### config.mk
export PLATFORM = asap7
export DESIGN_NAME = dmem_arbiter
export DESIGN_NICKNAME = d
export VERILOG_FILES = /design/src/rtl/dmem_pkg.sv /design/src/rtl/rr_arb2.sv /design/src/rtl/dmem_arbiter.sv
export SDC_FILE = /design/constraint.sdc
export NUM_CORES = 1
export LEC_CHECK = 0
export BUFFER_PORTS_ARGS = -buffer_cell BUFx2_ASAP7_75t_R
export CAP_MARGIN = 20
export CORE_MARGIN = 0.5
export CORE_UTILIZATION = 45
export CORNER = TC
export CTS_BUF_LIST = BUFx8_ASAP7_75t_R
export DETAILED_ROUTE_END_ITERATION = 10
export PLACE_DENSITY = 0.76
export SETUP_SLACK_MARGIN = 30.0
export SLEW_MARGIN = 20
export SYNTH_ARGS = -nofsm -noshare
export SYNTH_HDL_FRONTEND = slang
export SYNTH_HIERARCHICAL = 1
export SYNTH_MINIMUM_KEEP_SIZE = 0
export SYNTH_SLANG_ARGS = --single-unit
### constraint.sdc
# times in ps, capacitances in fF
create_clock -name clk -period 815 [get_ports clk]
set_clock_uncertainty 5 [all_clocks]
set_input_delay 122.25 -clock clk [delete_from_list [all_inputs] [get_ports clk]]
set_output_delay 122.25 -clock clk [all_outputs]
set_load 3 [all_outputs]
### src/rtl/dmem_pkg.sv
// Shared types and default sizes for the data-memory arbiter slice.
package dmem_pkg;

    localparam int unsigned DEF_AW = 10;
    localparam int unsigned DEF_DW = 32;

    typedef enum logic {
        CLEAR = 1'b0,
        RUN   = 1'b1
    } state_t;

endpackage

### src/rtl/rr_arb2.sv
// Two-way round-robin arbiter: the port not granted most recently wins a tie.
module rr_arb2 (
    input  logic       clk,
    input  logic       rst,
    input  logic [1:0] req,
    input  logic       advance,
    output logic [1:0] gnt
);

    // 1 when port 1 holds the most recent grant; reset value hands p0 the first tie
    logic last;

    always_comb begin
        gnt = 2'b00;
        if (advance) begin
            if (req[0] && (!req[1] || last)) begin
                gnt = 2'b01;
            end else if (req[1]) begin
                gnt = 2'b10;
            end
        end
    end

    always_ff @(posedge clk) begin
        if (rst) begin
            last <= 1'b1;
        end else if (|gnt) begin
            last <= gnt[1];
        end
    end

endmodule

### src/rtl/dmem_arbiter.sv
// Shares one single-port SRAM between a fetch port and a load/store port,
// zero-filling the memory after reset before any request is served.
module dmem_arbiter
    import dmem_pkg::*;
#(
    parameter int unsigned AW = DEF_AW,
    parameter int unsigned DW = DEF_DW
) (
    input  logic          clk,
    input  logic          rst,
    input  logic          p0_req,
    input  logic [AW-1:0] p0_addr,
    output logic          p0_gnt,
    output logic          p0_rvalid,
    output logic [DW-1:0] p0_rdata,
    input  logic          p1_req,
    input  logic          p1_we,
    input  logic [AW-1:0] p1_addr,
    input  logic [DW-1:0] p1_wdata,
    output logic          p1_gnt,
    output logic          p1_rvalid,
    output logic [DW-1:0] p1_rdata,
    output logic          mem_we,
    output logic [AW-1:0] mem_addr,
    output logic [DW-1:0] mem_wdata,
    input  logic [DW-1:0] mem_rdata,
    output logic          init_done
);

    state_t        state;
    logic [AW-1:0] cnt;
    logic [AW-1:0] addr_q;
    logic [1:0]    gnt;
    logic          run_en;

    // Grants are withheld during reset so a read in that cycle never reports back
    assign run_en = (state == RUN) && !rst;

    rr_arb2 u_arb (
        .clk     (clk),
        .rst     (rst),
        .req     ({p1_req, p0_req}),
        .advance (run_en),
        .gnt     (gnt)
    );

    assign p0_gnt    = gnt[0];
    assign p1_gnt    = gnt[1];
    assign init_done = (state == RUN);

    // SRAM port mux; the address is held when idle to avoid needless toggling
    always_comb begin
        mem_we    = 1'b0;
        mem_addr  = addr_q;
        mem_wdata = '0;
        if (state == CLEAR) begin
            mem_we   = 1'b1;
            mem_addr = cnt;
        end else if (gnt[0]) begin
            mem_addr  = p0_addr;
            mem_wdata = p1_wdata;
        end else if (gnt[1]) begin
            mem_addr  = p1_addr;
            mem_we    = p1_we;
            mem_wdata = p1_wdata;
        end
    end

    always_ff @(posedge clk) begin
        if (rst) begin
            state     <= CLEAR;
            cnt       <= '0;
            addr_q    <= '0;
            p0_rvalid <= 1'b0;
            p1_rvalid <= 1'b0;
            p0_rdata  <= '0;
            p1_rdata  <= '0;
        end else begin
            addr_q    <= mem_addr;
            p0_rvalid <= gnt[0];
            p1_rvalid <= gnt[1] & ~p1_we;
            if (gnt[0]) begin
                p0_rdata <= mem_rdata;
            end
            if (gnt[1] && !p1_we) begin
                p1_rdata <= mem_rdata;
            end
            if (state == CLEAR) begin
                cnt <= cnt + AW'(1);
                if (cnt == '1) begin
                    state <= RUN;
                end
            end
        end
    end

endmodule

### asap7_excerpts/config.mk
# From asap7/config.mk (excerpt)
# A value set with ?= is a default, which the design's own settings replace.
export DONT_USE_CELLS          = *x1p*_ASAP7* *xp*_ASAP7*
export DONT_USE_CELLS          += SDF* ICG*
export PLACE_DENSITY ?= 0.60
export MIN_ROUTING_LAYER       ?= M2
export MIN_CLK_ROUTING_LAYER   ?= M4
export MAX_ROUTING_LAYER       ?= M7
### asap7_excerpts/tech.lef
# From asap7/lef/asap7_tech_1x_201209.lef (excerpt)
LAYER M1
  TYPE ROUTING ;
  DIRECTION VERTICAL ;
  PITCH 0.036 ;
  WIDTH 0.018 ;
END M1
LAYER M2
  TYPE ROUTING ;
  DIRECTION HORIZONTAL ;
  WIDTH 0.018 ;
  PITCH 0.045 0.036 ;
END M2
LAYER M3
  TYPE ROUTING ;
  DIRECTION VERTICAL ;
  PITCH 0.036 ;
  WIDTH 0.018 ;
END M3
LAYER M4
  TYPE ROUTING ;
  DIRECTION HORIZONTAL ;
  PITCH 0.048 ;
  WIDTH 0.024 ;
END M4
LAYER M5
  TYPE ROUTING ;
  DIRECTION VERTICAL ;
  PITCH 0.048 ;
  WIDTH 0.024 ;
END M5
LAYER M6
  TYPE ROUTING ;
  DIRECTION HORIZONTAL ;
  PITCH 0.064 ;
  WIDTH 0.032 ;
END M6
LAYER M7
  TYPE ROUTING ;
  DIRECTION VERTICAL ;
  PITCH 0.064 ;
  WIDTH 0.032 ;
  TYPE ROUTING ;
  DIRECTION VERTICAL ;
END M7
# From asap7/lef/asap7sc7p5t_28_R_1x_220121a.lef (excerpt)
SITE asap7sc7p5t
  CLASS CORE ;
  SIZE 0.054 BY 0.270 ;
END asap7sc7p5t
### asap7_excerpts/setRC.tcl
# From asap7/setRC.tcl (excerpt)
# Resistance in kohm and capacitance in fF, per um of wire. Final timing uses extracted values instead.
set_layer_rc -layer M2 -resistance 4.62311E-02 -capacitance 1.84542E-01
set_layer_rc -layer M3 -resistance 3.63251E-02 -capacitance 1.53955E-01
set_layer_rc -layer M4 -resistance 2.03083E-02 -capacitance 1.89434E-01
set_layer_rc -layer M5 -resistance 1.93005E-02 -capacitance 1.71593E-01
set_layer_rc -layer M6 -resistance 1.18619E-02 -capacitance 1.76146E-01
set_layer_rc -layer M7 -resistance 1.25311E-02 -capacitance 1.47030E-01
set_wire_rc -signal -resistance 3.23151E-02 -capacitance 1.73323E-01
set_wire_rc -clock -resistance 5.13971E-02 -capacitance 1.44549E-01
### asap7_excerpts/cells.lib
/* An excerpt, not the whole library; the values are those that the flow read. It holds, for a
   selection of cell families, the type with the most instances after synthesis (run 1). It also
   covers part of the worst setup path after layout (run 1). Delay tables are given for some arcs of
   that path, cut to the rows and columns near its slews and loads. Where several tables fit an
   arc's edges, the slowest sets its delay; tables that set no delay on this path are left out. The
   other tables are samples, cut to their first index points. Units and nominal conditions, the same
   in each file, are given once. Other cells, attributes and tables are omitted. */
/* asap7/lib/NLDM/asap7sc7p5t_AO_RVT_TT_nldm_211120.lib.gz */
library (asap7sc7p5t_AO_RVT_TT_nldm_211120) {
  delay_model : table_lookup;
  capacitive_load_unit (1,ff);
  leakage_power_unit : "1pW";
  time_unit : "1ps";
  voltage_unit : "1V";
  nom_temperature : 25;
  nom_voltage : 0.7;
  operating_conditions (PVT_0P7V_25C) {
    process : 1;
    temperature : 25;
    voltage : 0.7;
  }
  lu_table_template (delay_template_7x7_x1) {
    variable_1 : input_net_transition;
    variable_2 : total_output_net_capacitance;
  }
  cell (AOI21x1_ASAP7_75t_R) {
    area : 0.11664;
    pin (Y) {
      direction : output;
      function : "(!A1 * !B) + (!A2 * !B)";
      max_capacitance : 23.04;
      timing () {
        related_pin : "B";
        timing_sense : negative_unate;
        timing_type : combinational;
        when : "(A1 * !A2)";
        cell_rise (delay_template_7x7_x1) {
          index_1 ("10, 20, 40");
          index_2 ("5.76, 11.52");
          values ( \
            "31.6265, 53.9589", \
            "34.8207, 57.2122", \
            "41.5055, 63.7484" \
          );
        }
      }
    }
    pin (A1) {
      direction : input;
      capacitance : 1.11252;
      rise_capacitance : 1.09883;
      fall_capacitance : 1.11252;
    }
    pin (A2) {
      direction : input;
      capacitance : 0.963289;
      rise_capacitance : 0.963289;
      fall_capacitance : 0.962465;
    }
    pin (B) {
      direction : input;
      capacitance : 1.13437;
      rise_capacitance : 1.13437;
      fall_capacitance : 1.1324;
    }
  }
}
/* asap7/lib/NLDM/asap7sc7p5t_INVBUF_RVT_TT_nldm_220122.lib.gz */
library (asap7sc7p5t_INVBUF_RVT_TT_nldm_211120) {
  lu_table_template (delay_template_7x7_x1) {
    variable_1 : input_net_transition;
    variable_2 : total_output_net_capacitance;
  }
  cell (BUFx2_ASAP7_75t_R) {
    area : 0.0729;
    pin (Y) {
      direction : output;
      function : "A";
      max_capacitance : 92.16;
      timing () {
        related_pin : "A";
        timing_sense : positive_unate;
        timing_type : combinational;
        cell_rise (delay_template_7x7_x1) {
          index_1 ("10, 20, 40");
          index_2 ("2.88, 5.76");
          values ( \
            "22.2233, 28.3809", \
            "25.515, 31.5351", \
            "31.04, 37.1229" \
          );
        }
      }
    }
    pin (A) {
      direction : input;
      capacitance : 0.534279;
      rise_capacitance : 0.534279;
      fall_capacitance : 0.53423;
    }
  }
  cell (INVx1_ASAP7_75t_R) {
    area : 0.04374;
    leakage_power () {
      value : 51.1588;
    }
    pin (Y) {
      direction : output;
      function : "!A";
      max_capacitance : 46.08;
    }
    pin (A) {
      direction : input;
      capacitance : 0.619928;
      rise_capacitance : 0.619928;
      fall_capacitance : 0.619647;
    }
  }
  cell (INVx2_ASAP7_75t_R) {
    area : 0.05832;
    pin (Y) {
      direction : output;
      function : "!A";
      max_capacitance : 92.16;
      timing () {
        related_pin : "A";
        timing_sense : negative_unate;
        timing_type : combinational;
        cell_fall (delay_template_7x7_x1) {
          index_1 ("80, 160");
          index_2 ("23.04, 46.08");
          values ( \
            "67.9027, 104.956", \
            "91.71, 134.283" \
          );
        }
      }
    }
    pin (A) {
      direction : input;
      capacitance : 1.19281;
      rise_capacitance : 1.19281;
      fall_capacitance : 1.19161;
    }
  }
}
/* asap7/lib/NLDM/asap7sc7p5t_OA_RVT_TT_nldm_211120.lib.gz */
library (asap7sc7p5t_OA_RVT_TT_nldm_211120) {
  lu_table_template (delay_template_7x7_x1) {
    variable_1 : input_net_transition;
    variable_2 : total_output_net_capacitance;
  }
  power_lut_template (power_template_7x7_x1) {
    variable_1 : input_transition_time;
    variable_2 : total_output_net_capacitance;
  }
  cell (OA211x2_ASAP7_75t_R) {
    area : 0.11664;
    leakage_power () {
      value : 158.446;
    }
    pin (Y) {
      direction : output;
      function : "(A1 * B * C) + (A2 * B * C)";
      max_capacitance : 92.16;
      internal_power () {
        related_pin : "C";
        when : "(!A1 * A2 * B)";
        rise_power (power_template_7x7_x1) {
          index_1 ("5, 10");
          index_2 ("1.44, 2.88, 5.76");
          values ( \
            "0.182451, 0.188444, 0.196101", \
            "0.18054, 0.186668, 0.194851" \
          );
        }
      }
    }
    pin (A1) {
      direction : input;
      capacitance : 0.488092;
      rise_capacitance : 0.483123;
      fall_capacitance : 0.488092;
    }
    pin (A2) {
      direction : input;
      capacitance : 0.516908;
      rise_capacitance : 0.516651;
      fall_capacitance : 0.516908;
    }
    pin (B) {
      direction : input;
      capacitance : 0.393812;
      rise_capacitance : 0.393812;
      fall_capacitance : 0.387549;
    }
    pin (C) {
      direction : input;
      capacitance : 0.404454;
      rise_capacitance : 0.404454;
      fall_capacitance : 0.395856;
    }
  }
  cell (OAI21x1_ASAP7_75t_R) {
    area : 0.11664;
    pin (Y) {
      direction : output;
      function : "(!A1 * !A2) + (!B)";
      max_capacitance : 46.08;
      timing () {
        related_pin : "A2";
        timing_sense : negative_unate;
        timing_type : combinational;
        cell_rise (delay_template_7x7_x1) {
          index_1 ("20, 40");
          index_2 ("0.72, 1.44");
          values ( \
            "14.1583, 17.2087", \
            "17.7709, 21.4119" \
          );
        }
      }
    }
    pin (A1) {
      direction : input;
      capacitance : 1.1124;
      rise_capacitance : 1.1124;
      fall_capacitance : 1.09705;
    }
    pin (A2) {
      direction : input;
      capacitance : 0.952497;
      rise_capacitance : 0.952497;
      fall_capacitance : 0.952422;
    }
    pin (B) {
      direction : input;
      capacitance : 1.25069;
      rise_capacitance : 1.24855;
      fall_capacitance : 1.25069;
    }
  }
}
/* asap7/lib/NLDM/asap7sc7p5t_SEQ_RVT_TT_nldm_220123.lib */
library (asap7sc7p5t_SEQ_RVT_TT_nldm_220123) {
  power_lut_template (passive_power_template_7x1) {
    variable_1 : input_transition_time;
  }
  cell (DFFHQNx1_ASAP7_75t_R) {
    area : 0.2916;
    leakage_power () {
      value : 229.737;
    }
    pin (QN) {
      direction : output;
      function : "IQN";
      max_capacitance : 46.08;
    }
    pin (CLK) {
      direction : input;
      capacitance : 0.474736;
      rise_capacitance : 0.474467;
      fall_capacitance : 0.474736;
      internal_power () {
        when : "(!D * !QN)";
        fall_power (passive_power_template_7x1) {
          index_1 ("5, 10, 20");
          values ( \
            "0.573837, 0.570405, 0.564506" \
          );
        }
      }
    }
    pin (D) {
      direction : input;
      capacitance : 0.558822;
      rise_capacitance : 0.558822;
      fall_capacitance : 0.555706;
    }
    ff (IQN,IQNN) {
      clocked_on : "CLK";
      next_state : "!D";
    }
  }
}
/* asap7/lib/NLDM/asap7sc7p5t_SIMPLE_RVT_TT_nldm_211120.lib.gz */
library (asap7sc7p5t_SIMPLE_RVT_TT_nldm_211120) {
  lu_table_template (delay_template_7x7_x1) {
    variable_1 : input_net_transition;
    variable_2 : total_output_net_capacitance;
  }
  cell (NAND2x1_ASAP7_75t_R) {
    area : 0.08748;
    leakage_power () {
      value : 91.2355;
    }
    pin (Y) {
      direction : output;
      function : "(!A) + (!B)";
      max_capacitance : 46.08;
    }
    pin (A) {
      direction : input;
      capacitance : 0.990183;
      rise_capacitance : 0.990183;
      fall_capacitance : 0.953971;
    }
    pin (B) {
      direction : input;
      capacitance : 0.990331;
      rise_capacitance : 0.988843;
      fall_capacitance : 0.990331;
    }
  }
  cell (OR2x2_ASAP7_75t_R) {
    area : 0.08748;
    pin (Y) {
      direction : output;
      function : "(A) + (B)";
      max_capacitance : 92.16;
      timing () {
        related_pin : "B";
        timing_sense : positive_unate;
        timing_type : combinational;
        cell_fall (delay_template_7x7_x1) {
          index_1 ("40, 80, 160");
          index_2 ("11.52, 23.04");
          values ( \
            "52.54, 71.5134", \
            "61.4608, 80.6826", \
            "73.6393, 92.5639" \
          );
        }
      }
    }
    pin (A) {
      direction : input;
      capacitance : 0.506717;
      rise_capacitance : 0.495458;
      fall_capacitance : 0.506717;
    }
    pin (B) {
      direction : input;
      capacitance : 0.520764;
      rise_capacitance : 0.520764;
      fall_capacitance : 0.519559;
    }
  }
}
Word level (Yosys, flattened, before mapping):

Index checks and enable logic that the tools add are counted.

* flip-flop bits (word level): 88
* input bits: 89
* output and inout bits: 112
* logic and storage cells: 34

* add/sub/neg operators: 1
* eq/ne operators: 1
* mux-type cells: 14
* bitwise logic cells: 2
* reduce and logical (&&, ||, !) cells: 8

Operators with widths (number)
* $mux W32: 3
* $mux W10: 3
* $add A10 B1 Y10 const B: 1
* $eq A10 B10 Y1 const B: 1
* $mux W2: 3
* $mux W1: 5
* $logic_and A1 B1 Y1: 3
* $logic_not A1 Y1: 3
* $reduce_or A2 Y1: 1
* $and A1 B1 Y1: 1
* $logic_or A1 B1 Y1: 1
* $not A1 Y1: 1

Longest topological paths before layout:

Gate-level depths: netlist (run 1).

* depth after elaboration: 8
* mapped depth: 11
* depth with buffers taken out: 8

Modules after synthesis:

Netlist (run 1), hierarchy kept.

By module, submodules not included
* dmem_arbiter: times used 1, cells each 469, area an instance 58.422 sq um, seq. area each 25.369 sq um
* rr_arb2: times used 1, cells each 9, area an instance 1.035 sq um, seq. area each 0.292 sq um

Least setup slack after synthesis (run 1):

OpenSTA, ideal clock, no wires.

* path type: input-to-output
* start: in rst
* end: out mem_addr[9]
* arrival: 414.0 ps
* required time: 687.8 ps
* path slack: 273.7 ps
* cell stages on the path: 10
* buffers on the path: 4
* path through: BUFx3 > OR2x2 > BUFx2 > INVx1 > OA211x2 > BUFx6f > BUFx3 > OA211x2 > AO21x1 > OAI21x1

* word-level cells in the longest chain between the ends: 6

RTL lines
* start: declaration: line dmem_arbiter.sv:10 `input logic rst,`
* $logic_not A1 Y1: line dmem_arbiter.sv:37 `assign run_en = (state == RUN) && !rst;`
* $logic_and A1 B1 Y1: line dmem_arbiter.sv:37
* via run_en: line dmem_arbiter.sv:34 `logic run_en;`
* $mux W2: line rr_arb2.sv:15 `if (advance) begin`
* via p1_gnt: line dmem_arbiter.sv:20 `output logic p1_gnt,`
* $mux W10: line dmem_arbiter.sv:62 `end else if (gnt[1]) begin`
* $mux W10: line dmem_arbiter.sv:59 `end else if (gnt[0]) begin`
* $mux W10: line dmem_arbiter.sv:56 `if (state == CLEAR) begin`
* end: declaration: line dmem_arbiter.sv:24 `output logic [AW-1:0] mem_addr,`

The timed path passes the listed nets, and every way through them passes these cells.

Worst setup path in the final report (run 1):

* start: in rst
* end: out mem_addr[0]

* word-level cells in the longest chain between the ends: 6

RTL lines (line)
* $logic_not A1 Y1 (*): dmem_arbiter.sv:37
* $logic_and A1 B1 Y1 (*): dmem_arbiter.sv:37
* via run_en: dmem_arbiter.sv:34
* $mux W2 (*): rr_arb2.sv:15
* $mux W10: dmem_arbiter.sv:62
* $mux W10 (*): dmem_arbiter.sv:59
* $mux W10 (*): dmem_arbiter.sv:56

Mark *: on every way through the listed nets, which the timed path passes. The rest lies on a longest branch.

Cells and area after synthesis (run 1), for the excerpt's cell types:

Cells by type
* DFFHQNx1: number 88, area 25.661 sq um
* INVx1: number 85, area 3.718 sq um
* OA211x2: number 75, area 8.748 sq um
* NAND2x1: number 49, area 4.287 sq um
* BUFx2: number 32, area 2.333 sq um
* OAI21x1: number 11, area 1.283 sq um
* OR2x2: number 10, area 0.875 sq um
* AOI21x1: number 2, area 0.233 sq um
* INVx2: number 1, area 0.058 sq um
* types not in the excerpt (16): number 125, area 12.262 sq um
* all cells: number 478, area 59.457 sq um

Cell delays on the worst setup path of the routed design (run 1):

With extracted wires. A load is pins plus wire; the timer also models wire resistance, so a delay can differ from the table's value at that load.

* path type: input-to-output
* arrival at the input port: 122.2 ps

Arcs
* BUFx2: timing arc A -> Y, transitions fall -> fall, wire delay to the input 0.1 ps, input slew 0.2 ps, load capacitance 18.87 fF, cell delay 42.8 ps, output arrival 165.1 ps
* OR2x2: timing arc B -> Y, transitions fall -> fall, wire delay to the input 6.1 ps, input slew 77.2 ps, load capacitance 12.30 fF, cell delay 61.3 ps, output arrival 232.5 ps
* INVx1: timing arc A -> Y, transitions fall -> rise, wire delay to the input 0.4 ps, input slew 51.2 ps, load capacitance 3.11 fF, cell delay 32.2 ps, output arrival 265.1 ps
* NAND2x2: timing arc A -> Y, transitions rise -> fall, wire delay to the input 0.1 ps, input slew 39.0 ps, load capacitance 1.80 fF, cell delay 13.7 ps, output arrival 278.9 ps
* AOI21x1: timing arc B -> Y, transitions fall -> rise, wire delay to the input 0.1 ps, input slew 13.0 ps, load capacitance 10.66 fF, cell delay 50.1 ps, output arrival 329.2 ps
* INVx2: timing arc A -> Y, transitions rise -> fall, wire delay to the input 2.9 ps, input slew 103.0 ps, load capacitance 27.01 fF, cell delay 75.6 ps, output arrival 407.6 ps
* OA211x2: timing arc C -> Y, transitions fall -> fall, wire delay to the input 5.0 ps, input slew 119.2 ps, load capacitance 0.62 fF, cell delay 72.6 ps, output arrival 485.2 ps
* AO21x1: timing arc B -> Y, transitions fall -> fall, wire delay to the input 0.0 ps, input slew 15.7 ps, load capacitance 2.08 fF, cell delay 28.8 ps, output arrival 514.1 ps
* OAI21x1: timing arc A2 -> Y, transitions fall -> rise, wire delay to the input 0.1 ps, input slew 20.5 ps, load capacitance 0.68 fF, cell delay 14.1 ps, output arrival 528.3 ps
* BUFx2: timing arc A -> Y, transitions rise -> rise, wire delay to the input 0.1 ps, input slew 24.3 ps, load capacitance 3.15 fF, cell delay 27.2 ps, output arrival 555.5 ps

* arrival: 555.8 ps
* required time: 687.8 ps
* path slack: 132.0 ps

==> results by group, run 1 <==
Routing
  • Vias/cell: 6.630
  • M4 WL: 148 um
  • M2 Routed Length: roughly 460 um
  • Routed Antenna Nets: 0
  • DRT Wirelength: between 1000 and 1500 um
  • First-pass detailed-route iteration total: 3
  • WL/cell: roughly 1.8 um
  • DR DRC count: 0
  • DR WL M3: 612 um
  • DR vias: 4926
  • Initial DRC count: roughly 140

Yosys
  • Post-Syn Nets: between 500 and 600
  • Count of cell types in the netlist: 25
  • Share of the synthesized area in the top cell type: between 40% and 50%
  • Post-synthesis sequential area ratio: 43.16%
  • Synthesized area per cell: 0.1244 um^2
  • Cell Area, Synth: a little under 60 um^2
  • Cells after Synth: 478
  • #FFs+latches synth: 88
  • Largest area contributor in the netlist: DFFHQNx1
  • Ys Warns: 33
  • Largest cells by area after synthesis: DFFHQNx1, OA211x2, NAND2x1

Clock network
  • Total setup buffers inserted after CTS: 0
  • Clock latency at the later pin of the worst-skew pair: roughly 55 ps
  • Reg clk slew, reported paths: 18 ps
  • CTS tree: built
  • CTS root buffer: BUFx8
  • CTS HTree Levels: 3
  • CTS Buf Count: 9
  • CTS Buffer Depth: 2
  • CTS sink cnt: just under 90
  • Post-CTS Hold Buffers: 0
  • # resized after CTS: 0

Min path
  • Hold Crit Class: reg -> reg
  • Beginning of the worst hold path: cnt[3]$_SDFFE_PP0N_

Final layout
  • Final Util: 58.56%
  • Final net count: roughly 740
  • Area Overhead vs Synth: 27.86%
  • Fill count: 708
  • Layout cell share with drive strength beyond 1: 53.87%
  • Ant. Diodes: 0

Critical path
  • Worst Setup Start Kind: input port
  • Critical path type: in -> out
  • Crit Path Max Fanout: 36
  • CP Launch Point: rst
  • Reg-to-reg startpoint: init_done$_SDFF_PP0_
  • Arr. time, crit path: 556 ps
  • Worst setup EP type: output pin
  • Data required, critical path: slightly below 700 ps

Floorplan
  • Core Rows: 42
  • Die area: about 160 um^2
  • Die width: 12.49 um
  • Die H: 12.49 um
  • Starting Density: 45.80%
  • I/O pins: around 200
  • Floorplan core area: 129.8 um^2

GRT
  • GRT overflow: 0
  • Largest net degree at the start of global routing: 76
  • Total Routing Usage GR: between 10% and 20%
  • Global-route wire length before repair: approximately 2100 um
  • Number of global-route vias before repair: 4686

Power
  • Pleak: between 0.08 and 0.09 uW
  • Peak supply drop: 1.462 mV
  • Pwr dens: 3060 nW/um^2
  • Total power: about 230 uW

Timing
  • Tmin final: 683.0 ps
  • Fin. Hold Viols: 0
  • Slew margin rel.: 31.81%
  • Final setup vio count: 0
  • Setup TNS: 0 ps
  • Worst slew pin tran: 218.2 ps
  • Fmax: approximately 1500 MHz
  • Crit share post-route: 83.81%
  • RSZ-0062 raised after global routing: no
  • Final hold slack: ~65 ps
  • Final worst setup slack: 132.0 ps
  • Pins over their slew limit: 0

Place
  • I/O Buffers: 200
  • Dpl ws: 133.9 ps
  • Placer Congestion: about 0.56
  • DP HPWL: 971 um

Run status
  • Status: finished, final reports clean

Job
  • Max Cap Violations: 0
## path summary, 6_finish.rpt
kind,endpoint,slack (ps),cells past startpoint
setup / recovery,mem_addr[0],132,10
hold / removal,cnt[3]$_SDFFE_PP0N_,65,2
setup reg to reg,p1_rdata[2]$_SDFFE_PP0P_,279,7
hold reg to reg,cnt[3]$_SDFFE_PP0N_,65,2
## cell usage after synthesis
library cell,number
AND2x2,37
AND2x4,1
AND3x1,6
AO21x1,45
AO21x2,1
AOI21x1,2
BUFx2,32
BUFx3,6
BUFx6f,1
DFFHQNx1,88
INVx1,85
INVx2,1
NAND2x1,49
NAND2x2,1
OA211x2,75
OA21x2,2
OAI21x1,11
OAI22x1,11
OR2x2,10
OR3x1,4
OR4x1,1
OR4x2,3
OR5x1,2
XNOR2x1,1
XOR2x2,3
## metrics by stage
stage | area, um^2 | instances
3_5_place_dp | 73.86 | 727
2_1_floorplan | 59.46 | 478
5_1_grt | 76.02 | 743
3_3_place_gp | 73.86 | 727
4_1_cts | 76.02 | 743
6_report | 76.02 | 743
## metal layers
metal  track usage [%]  share of wire (%)  vias up
M1                   -                  -     1919
M7                   0                  0        -
M4               4.982                 11      151
M5               4.138                7.2        0
M6                   0                  0        0
M3               20.51                 46      367
M2               22.55                 35     2489
## critical path: stages
cell and delay [ps]:
BUFx2 43, OR2x2 61, INVx1 32, NAND2x2 14, AOI21x1 50, INVx2 76, OA211x2 73, AO21x1 29
OAI21x1 14, BUFx2 27
## cells in the final DEF, fill, tap and decap left out, types with 6 or more instances in the layout
cell      Yosys  routed
AND2x2       37      37
AND3x1        6       6
AO21x1       45      45
BUFx2        32     200
BUFx8         0       9
DFFHQNx1     88      88
INVx1        85      84
NAND2x1      49      49
OA211x2      75      75
OAI21x1      11      11
OAI22x1      11      11
OR2x2        10      10
## kinds of logic after synthesis
| family | synth area share, % |
|---|---|
| buffers and inverters | 11.40 |
| flip-flops | 43.16 |
| AO/OA/AOI/OAI | 27.10 |
| XOR/XNOR | 1.103 |
| AND/OR/NAND/NOR | 17.24 |
## report_power, final
group	leakage, uW	total (uW)	switching (uW)	internal [uW]
Sequential	0.0193	129	0.568	128
Combinational	0.0596	14.4	7.16	7.18
Clock	0.00281	89.4	47.8	41.6
## layout make-up
class	count	area [um^2]	share of cell area (%)
clock buffers	9	1.575	2.071
clock inverters	7	0.5832	0.7672
inverters	86	3.805	5.006
multi-input cells	265	27.02	35.54
flip-flops and latches	88	25.66	33.76
well taps	84	2.449	3.222
repair buffers	204	14.93	19.64
## flip-flops by register name, summed over array words and instances, names as in the netlist
name	count
addr_q	10
u_arb/last	1
p1_rvalid	1
p1_rdata	32
cnt	10
p0_rdata	32
p0_rvalid	1
init_done	1
Note: power is estimated with default switching activity, not from simulation.
==> run 2, diff against run 1 <==
- PLACE_DENSITY: 0.76 -> 0.79
- clock period: 815 -> 610 ps (I/O delays scaled with it)
==> run 2 against run 1 <==
Effect of this change:
- die area stayed put
- worst setup slack worse by 81 ps
- largest power group unchanged
- cell area is 0.82% higher
- sequential power rose by 33%
- sequential cell count stayed put
- utilization increased by 0.48 points
- critical path depth is 1 lower
- sequential share of layout area shrank 0.28 points
- largest cell class unchanged
- routed wire length is 0.91% higher
- global-route usage barely moved
- register-to-register slack lost 140 ps
==> results by group, run 2 (synthesis results as in run 1) <==
Run status
  • Status: finished, final reports clean

Place
  • Dpl ws: 49.57 ps (-84.34 ps)
  • I/O Buffers: 200 (unchanged)
  • Placer Congestion: 0.5461 (-2.9%)
  • DP HPWL: 971.4 um (about the same)

Clock network
  • Total setup buffers inserted after CTS: 0 (unchanged)
  • CTS root buffer: BUFx8
  • CTS tree: built
  • CTS HTree Levels: 3 (unchanged)
  • CTS Buf Count: 9 (unchanged)
  • Clock latency at the later pin of the worst-skew pair: 55 ps (about the same)
  • Reg clk slew, reported paths: 19 ps (about the same)
  • Post-CTS Hold Buffers: 0 (unchanged)
  • # resized after CTS: 0 (unchanged)
  • CTS sink cnt: 88 (unchanged)
  • CTS Buffer Depth: 2 (unchanged)

Critical path
  • Max stage delay cell, worst path: OA211x2
  • Data required, critical path: 514 ps (-174 ps)
  • Arr. time, crit path: 462 ps (-94 ps)
  • Crit path largest cell delay: 63 ps (-13 ps)
  • Worst Setup Start Kind: flop
  • CP cell instances: OR2x2, INVx1, NAND2x2, AOI21x1, INVx3, OA211x2, AO21x1, OAI21x1, BUFx2
  • Crit Reg-Reg Endpoint: p1_rdata[25]$_SDFFE_PP0P_
  • R2R cell count: 7 (unchanged)
  • Reg-to-reg startpoint: init_done$_SDFF_PP0_
  • Reg2reg setup slack: 139 ps (-140 ps)
  • Crit Path Max Fanout: 26 (-28%)
  • Worst setup EP type: output pin
  • Critical path type: reg -> out

Timing
  • Tmin final: 558.7 ps
  • Final worst setup slack: 51.34 ps (-80.65 ps)
  • Fin. Hold Viols: 0 (unchanged)
  • Fmax: 1790 MHz
  • Pins over their slew limit: 0 (unchanged)
  • Crit share post-route: 91.58%
  • RSZ-0062 raised after global routing: no
  • Setup TNS: 0 ps (unchanged)
  • Final setup vio count: 0 (unchanged)
  • Slew margin rel.: 28.89% (-2.9 points)
  • Worst slew pin tran: 227.6 ps (+9.356 ps)

Routing
  • WL/cell: 1.785 um (+0.64%)
  • Vias/cell: 6.694 (+0.97%)
  • DRT Wirelength: 1330 um (+0.91%)
  • DR DRC count: 0 (unchanged)
  • First-pass detailed-route iteration total: 2 (-1)
  • DR vias: 4987 (+1.2%)
  • Initial DRC count: 170 (+23%)
  • Routed Antenna Nets: 0 (unchanged)

Final layout
  • Final net count: 745 (+0.27%)
  • Most frequent cells in the layout: BUFx2, DFFHQNx1, INVx1
  • Top flop regs: p0_rdata: 32 flops, p1_rdata: 32 flops
  • Layout cell share with drive strength beyond 1: 54.16% (+0.29 points)
  • Area Overhead vs Synth: 28.91%
  • Ant. Diodes: 0 (unchanged)
  • Most common cell after layout, fill and taps aside: BUFx2

GRT
  • Global Route M2 Usage: 22.75% (+0.19 points)
  • Total Routing Usage GR: 10.62% (about the same)
  • Global-route wire length before repair: 2105 um (unchanged)
  • M3 usage: 20.20% (-0.30 points)
  • Number of global-route vias before repair: 4731 (+0.96%)
  • Busiest grt layer: M2
  • GRT overflow: 0 (unchanged)
  • Largest net degree at the start of global routing: 76 (unchanged)
  • M4 usage: 4.483% (-0.50 points)

Floorplan
  • Die width: 12.49 um (unchanged)
  • I/O pins: 201 (unchanged)
  • Core Rows: 42 (unchanged)
  • Die H: 12.49 um (unchanged)
  • Starting Density: 45.80% (unchanged)
  • Die area: 156.1 um^2 (unchanged)
  • Floorplan core area: 129.8 um^2 (unchanged)

Power
  • Pleak: 0.08240 uW (+0.89%)
  • Peak supply drop: 2.090 mV (+43%)
  • Pwr dens: 4187 nW/um^2 (+37%)

Min path
  • Hold EP: p0_rdata[9]$_SDFFE_PP0P_
  • Worst Hold Depth: 2 (unchanged)
  • Beginning of the worst hold path: mem_rdata[9]
  • Hold Crit Class: in -> reg

Job
  • Max Cap Violations: 0 (unchanged)
-- run 2: worst max-delay path by stage --
stage | start | to | slack [ps]
final | init_done$_SDFF_PP0_ | mem_addr[8] | 51
after global routing | init_done$_SDFF_PP0_ | mem_addr[8] | 39
after CTS | init_done$_SDFF_PP0_ | mem_addr[8] | 41
after detailed placement | rst | mem_addr[8] | 50
after global placement | rst | mem_addr[7] | 62
after floorplan | rst | mem_addr[9] | 130
-- run 2: final cells by class --
class / instances / area (um^2)
Timing Repair Buffer: 206 / 15.10
Clock inverter: 6 / 0.8456
Tap cell: 84 / 2.449
Multi-Input combinational cell: 265 / 27.02
Fill cell: 694 / 53.17
Sequential cell: 88 / 25.66
Inverter: 86 / 3.820
Clock buffer: 10 / 1.750
-- run 2: routing by layer --
| metal | wire length (um) | part of all wire, % | vias to the layer above |
|---|---|---|---|
| M7 | 0 | 0 | - |
| M6 | 0 | 0 | 0 |
| M5 | 107 | 8.0 | 0 |
| M4 | 161 | 12 | 148 |
| M3 | 600 | 45 | 403 |
| M2 | 460 | 35 | 2513 |
| M1 | - | - | 1923 |
-- run 2: stage by stage --
stage               hold slack [ps]  instances  util, %  cell area [um^2]  power [uW]
floorplan                     60.93        478        -             59.46       186.4
global placement              63.55        729    57.03             74.04       197.6
detailed placement            64.60        729    57.03             74.04       197.8
CTS                           61.43        745    59.03             76.63       322.3
global route                  59.45        745    59.04             76.65       327.7
finish                        62.83        745    59.04             76.65       320.9
-- run 2: report_power, final --
part | internal (uW) | total [uW] | leakage (uW) | switching, uW
combinational | 9.71 | 19.4 | 0.0600 | 9.59
clock | 62.0 | 130 | 0.00318 | 67.5
sequential | 171 | 172 | 0.0193 | 0.760
-- run 2: critical path: cells and delay by family (launching register included) --
family	cells	cell delay, ps
simple gates	2	63
buf+inv	3	117
flops	1	55
compound gates	4	166
==> run 3, diff against run 2 <==
- ABC_AREA: unset -> 1
==> run 3 against run 2 <==
Effect of this change:
- cell area is 0.29% higher
- critical path depth up 1
- combinational power about the same
- first-iteration DRC count is 52% lower
- sequential power is essentially flat
- total power down 3.0%
- utilization grew 0.17 points
- global-route usage fell by 0.27 points
- clock-buffer cell count unchanged
- via count down 3.3%
- worst setup slack better by 27 ps
==> results by group, run 3 <==
Clock network
  • Total setup buffers inserted after CTS: 0 (unchanged)
  • CTS HTree Levels: 3 (unchanged)
  • CTS sink cnt: 88 (unchanged)
  • Clock latency at the later pin of the worst-skew pair: 55 ps (about the same)
  • CTS root buffer: BUFx8
  • # resized after CTS: 0 (unchanged)
  • Post-CTS Hold Buffers: 0 (unchanged)
  • CTS Buf Count: 9 (unchanged)
  • CTS tree: built
  • CTS Buffer Depth: 2 (unchanged)
  • Reg clk slew, reported paths: 18 ps (about the same)

Timing
  • Tmin final: 531.8 ps (-26.83 ps)
  • Slew margin rel.: 56.46% (+28 points)
  • Setup TNS: 0 ps (unchanged)
  • Worst slew pin tran: 139.3 ps (-88.24 ps)
  • RSZ-0062 raised after global routing: no
  • Pins over their slew limit: 0 (unchanged)
  • Fin. Hold Viols: 0 (unchanged)
  • Crit share post-route: 87.19% (-4.4 points)
  • Fmax: 1880 MHz (+5.0%)
  • Final worst setup slack: 78.17 ps (+26.83 ps)
  • Final setup vio count: 0 (unchanged)

Floorplan
  • Core Rows: 42 (unchanged)
  • Die area: 156.5 um^2 (+0.22%)
  • Die H: 12.51 um (+0.11%)
  • Starting Density: 45.91% (+0.11 points)
  • I/O pins: 201 (unchanged)
  • Die width: 12.51 um (+0.11%)
  • Floorplan core area: 129.8 um^2 (unchanged)

Routing
  • WL/cell: 1.764 um (-1.2%)
  • DR DRC count: 0 (unchanged)
  • First-pass detailed-route iteration total: 3 (+1)
  • Initial DRC count: 81 (-52%)
  • DRT Wirelength: 1323 um (-0.53%)
  • DR vias: 4821 (-3.3%)
  • Vias/cell: 6.428 (-4.0%)
  • Routed Antenna Nets: 0 (unchanged)

GRT
  • Number of global-route vias before repair: 4576 (-3.3%)
  • Total Routing Usage GR: 10.35% (-0.27 points)
  • Largest net degree at the start of global routing: 46 (-39%)
  • GRT overflow: 0 (unchanged)
  • Global-route wire length before repair: 2045 um (-2.9%)

Job
  • Max Cap Violations: 0 (unchanged)

Yosys
  • Cells after Synth: 477 (-0.21%)
  • Largest cells by area after synthesis: DFFHQNx1, OA21x2, NAND2x1
  • Largest area contributor in the netlist: DFFHQNx1
  • Top cells by count, synth: DFFHQNx1, INVx1, OA21x2
  • Post-Syn Nets: 566 (-0.18%)
  • Top FF cell, synth: DFFHQNx1
  • Ys async rst share: 0% (unchanged)
  • #FFs+latches synth: 88 (unchanged)
  • Synthesized area per cell: 0.1250 um^2 (+0.46%)
  • Share of the synthesized area in the top cell type: 43.05% (-0.11 points)
  • Ys Warns: 33 (unchanged)
  • Cell Area, Synth: 59.60 um^2 (+0.25%)
  • Count of cell types in the netlist: 26 (+4.0%)
  • Top-count cell post-synth: DFFHQNx1
  • Post-synthesis sequential area ratio: 43.05% (-0.11 points)

Final layout
  • Top flop regs: p0_rdata: 32 flops, p1_rdata: 32 flops
  • Layout cell share with drive strength beyond 1: 53.30% (-0.86 points)
  • Fill count: 686 (-1.2%)
  • Final instance area: 76.87 um^2 (+0.29%)
  • Final net count: 750 (+0.67%)
  • Area Overhead vs Synth: 28.96% (about the same)
  • Ant. Diodes: 0 (unchanged)
  • Most common cell after layout, fill and taps aside: BUFx2
  • Most frequent cells in the layout: BUFx2, DFFHQNx1, INVx1

Critical path
  • Crit Path Max Fanout: 45 (+73%)
  • CP cell instances: BUFx2, NOR2x1, INVx1, AOI211x1, BUFx3, NOR2x2, AO21x1, OAI21x1, NAND2x1, BUFx2
  • Max stage delay cell, worst path: BUFx3
  • Reg2reg setup slack: 256 ps (+118 ps)
  • Worst setup EP type: output pin
  • Arr. time, crit path: 435 ps (-27 ps)
  • Data required, critical path: 514 ps (about the same)
  • Critical path type: in -> out
  • Crit path largest cell delay: 80 ps (+18 ps)
  • Worst Setup Start Kind: input port
  • Most used cell, CP: BUFx2

Power
  • Pleak: 0.08273 uW (+0.39%)
  • Peak supply drop: 1.714 mV (-18%)
  • Pwr dens: 4049 nW/um^2 (-3.3%)

Place
  • Dpl ws: 78.50 ps (+28.93 ps)
  • I/O Buffers: 200 (unchanged)
  • Placed Area: 74.69 um^2 (+0.89%)
  • Placer Congestion: 0.6068 (+11%)
  • DP HPWL: 993.9 um (+2.3%)

Min path
  • Hold Crit Class: in -> reg

Run status
  • Status: finished, final reports clean
[run 3: changes by cell type in the layout (fill, tap and decap cells not counted), moves of 9 or more]
| cell | delta |
|---|---|
| AND2x2 | -19 |
| AND3x1 | +33 |
| AO21x1 | -42 |
| AOI21x1 | +13 |
| NOR2x1 | +18 |
| OA211x2 | -41 |
| OA21x2 | +72 |
| OAI22x1 | -11 |
| OR2x2 | -9 |
[run 3: per-stage QoR]
stage          power [uW]  utilization [%]  hold slack [ps]  instances
2_1_floorplan       184.8                -            49.51        477
3_3_place_gp        196.7            57.04            55.35        732
3_5_place_dp        198.1            57.54            57.85        734
4_1_cts             312.5            59.21            54.31        750
5_1_grt             318.8            59.21            51.55        750
6_report            311.2            59.21            54.96        750
[run 3: kinds of logic after synthesis]
family,Yosys count,share of synthesized area (%)
compound gates,141,26.03
buf+inv,120,11.69
flops,88,43.05
simple gates,128,19.23
[run 3: path summary, 6_finish.rpt]
path	from	to	cells past startpoint
hold reg to reg	cnt[7]$_SDFFE_PP0N_	cnt[7]$_SDFFE_PP0N_	1
setup / recovery	rst	mem_addr[0]	10
setup reg to reg	init_done$_SDFF_PP0_	addr_q[1]$_SDFF_PP0_	8
hold / removal	mem_rdata[2]	p0_rdata[2]$_SDFFE_PP0P_	2
[run 3: where the power goes]
group | total (uW) | internal [uW] | switching, uW | leakage, uW
registers | 172 | 172 | 0.797 | 0.0193
clock network | 119 | 59.2 | 60.1 | 0.00282
logic | 19.5 | 10.4 | 9.07 | 0.0606
total | 311 | 241 | 69.9 | 0.0827
[run 3: layer usage]
layer  global-route usage (%)  share of wire, %  routed length (um)  vias to the layer above
M2                      24.14                38                 504                     2418
M1                          -                 -                   -                     1906
M6                          0                 0                   0                        0
M4                      3.260                11                 139                      148
M3                      18.78                43                 572                      349
M7                          0                 0                   0                        -
M5                      4.911               8.1                 107                        0
[run 3: final cells by class]
class / count / area [um^2] / share of cell area, %
Timing Repair Buffer: 207 / 15.72 / 20.45
Inverter: 86 / 3.893 / 5.064
Sequential cell: 88 / 25.66 / 33.38
Clock buffer: 10 / 1.750 / 2.276
Tap cell: 84 / 2.449 / 3.187
Clock inverter: 6 / 0.4228 / 0.5501
Multi-Input combinational cell: 269 / 26.97 / 35.09
[run 3: worst max-delay path: cells and delay by family]
| kind | cells | cell delay (ps) |
|---|---|---|
| AO/OA/AOI/OAI | 3 | 98 |
| buffers and inverters | 4 | 151 |
| AND/OR/NAND/NOR | 3 | 88 |
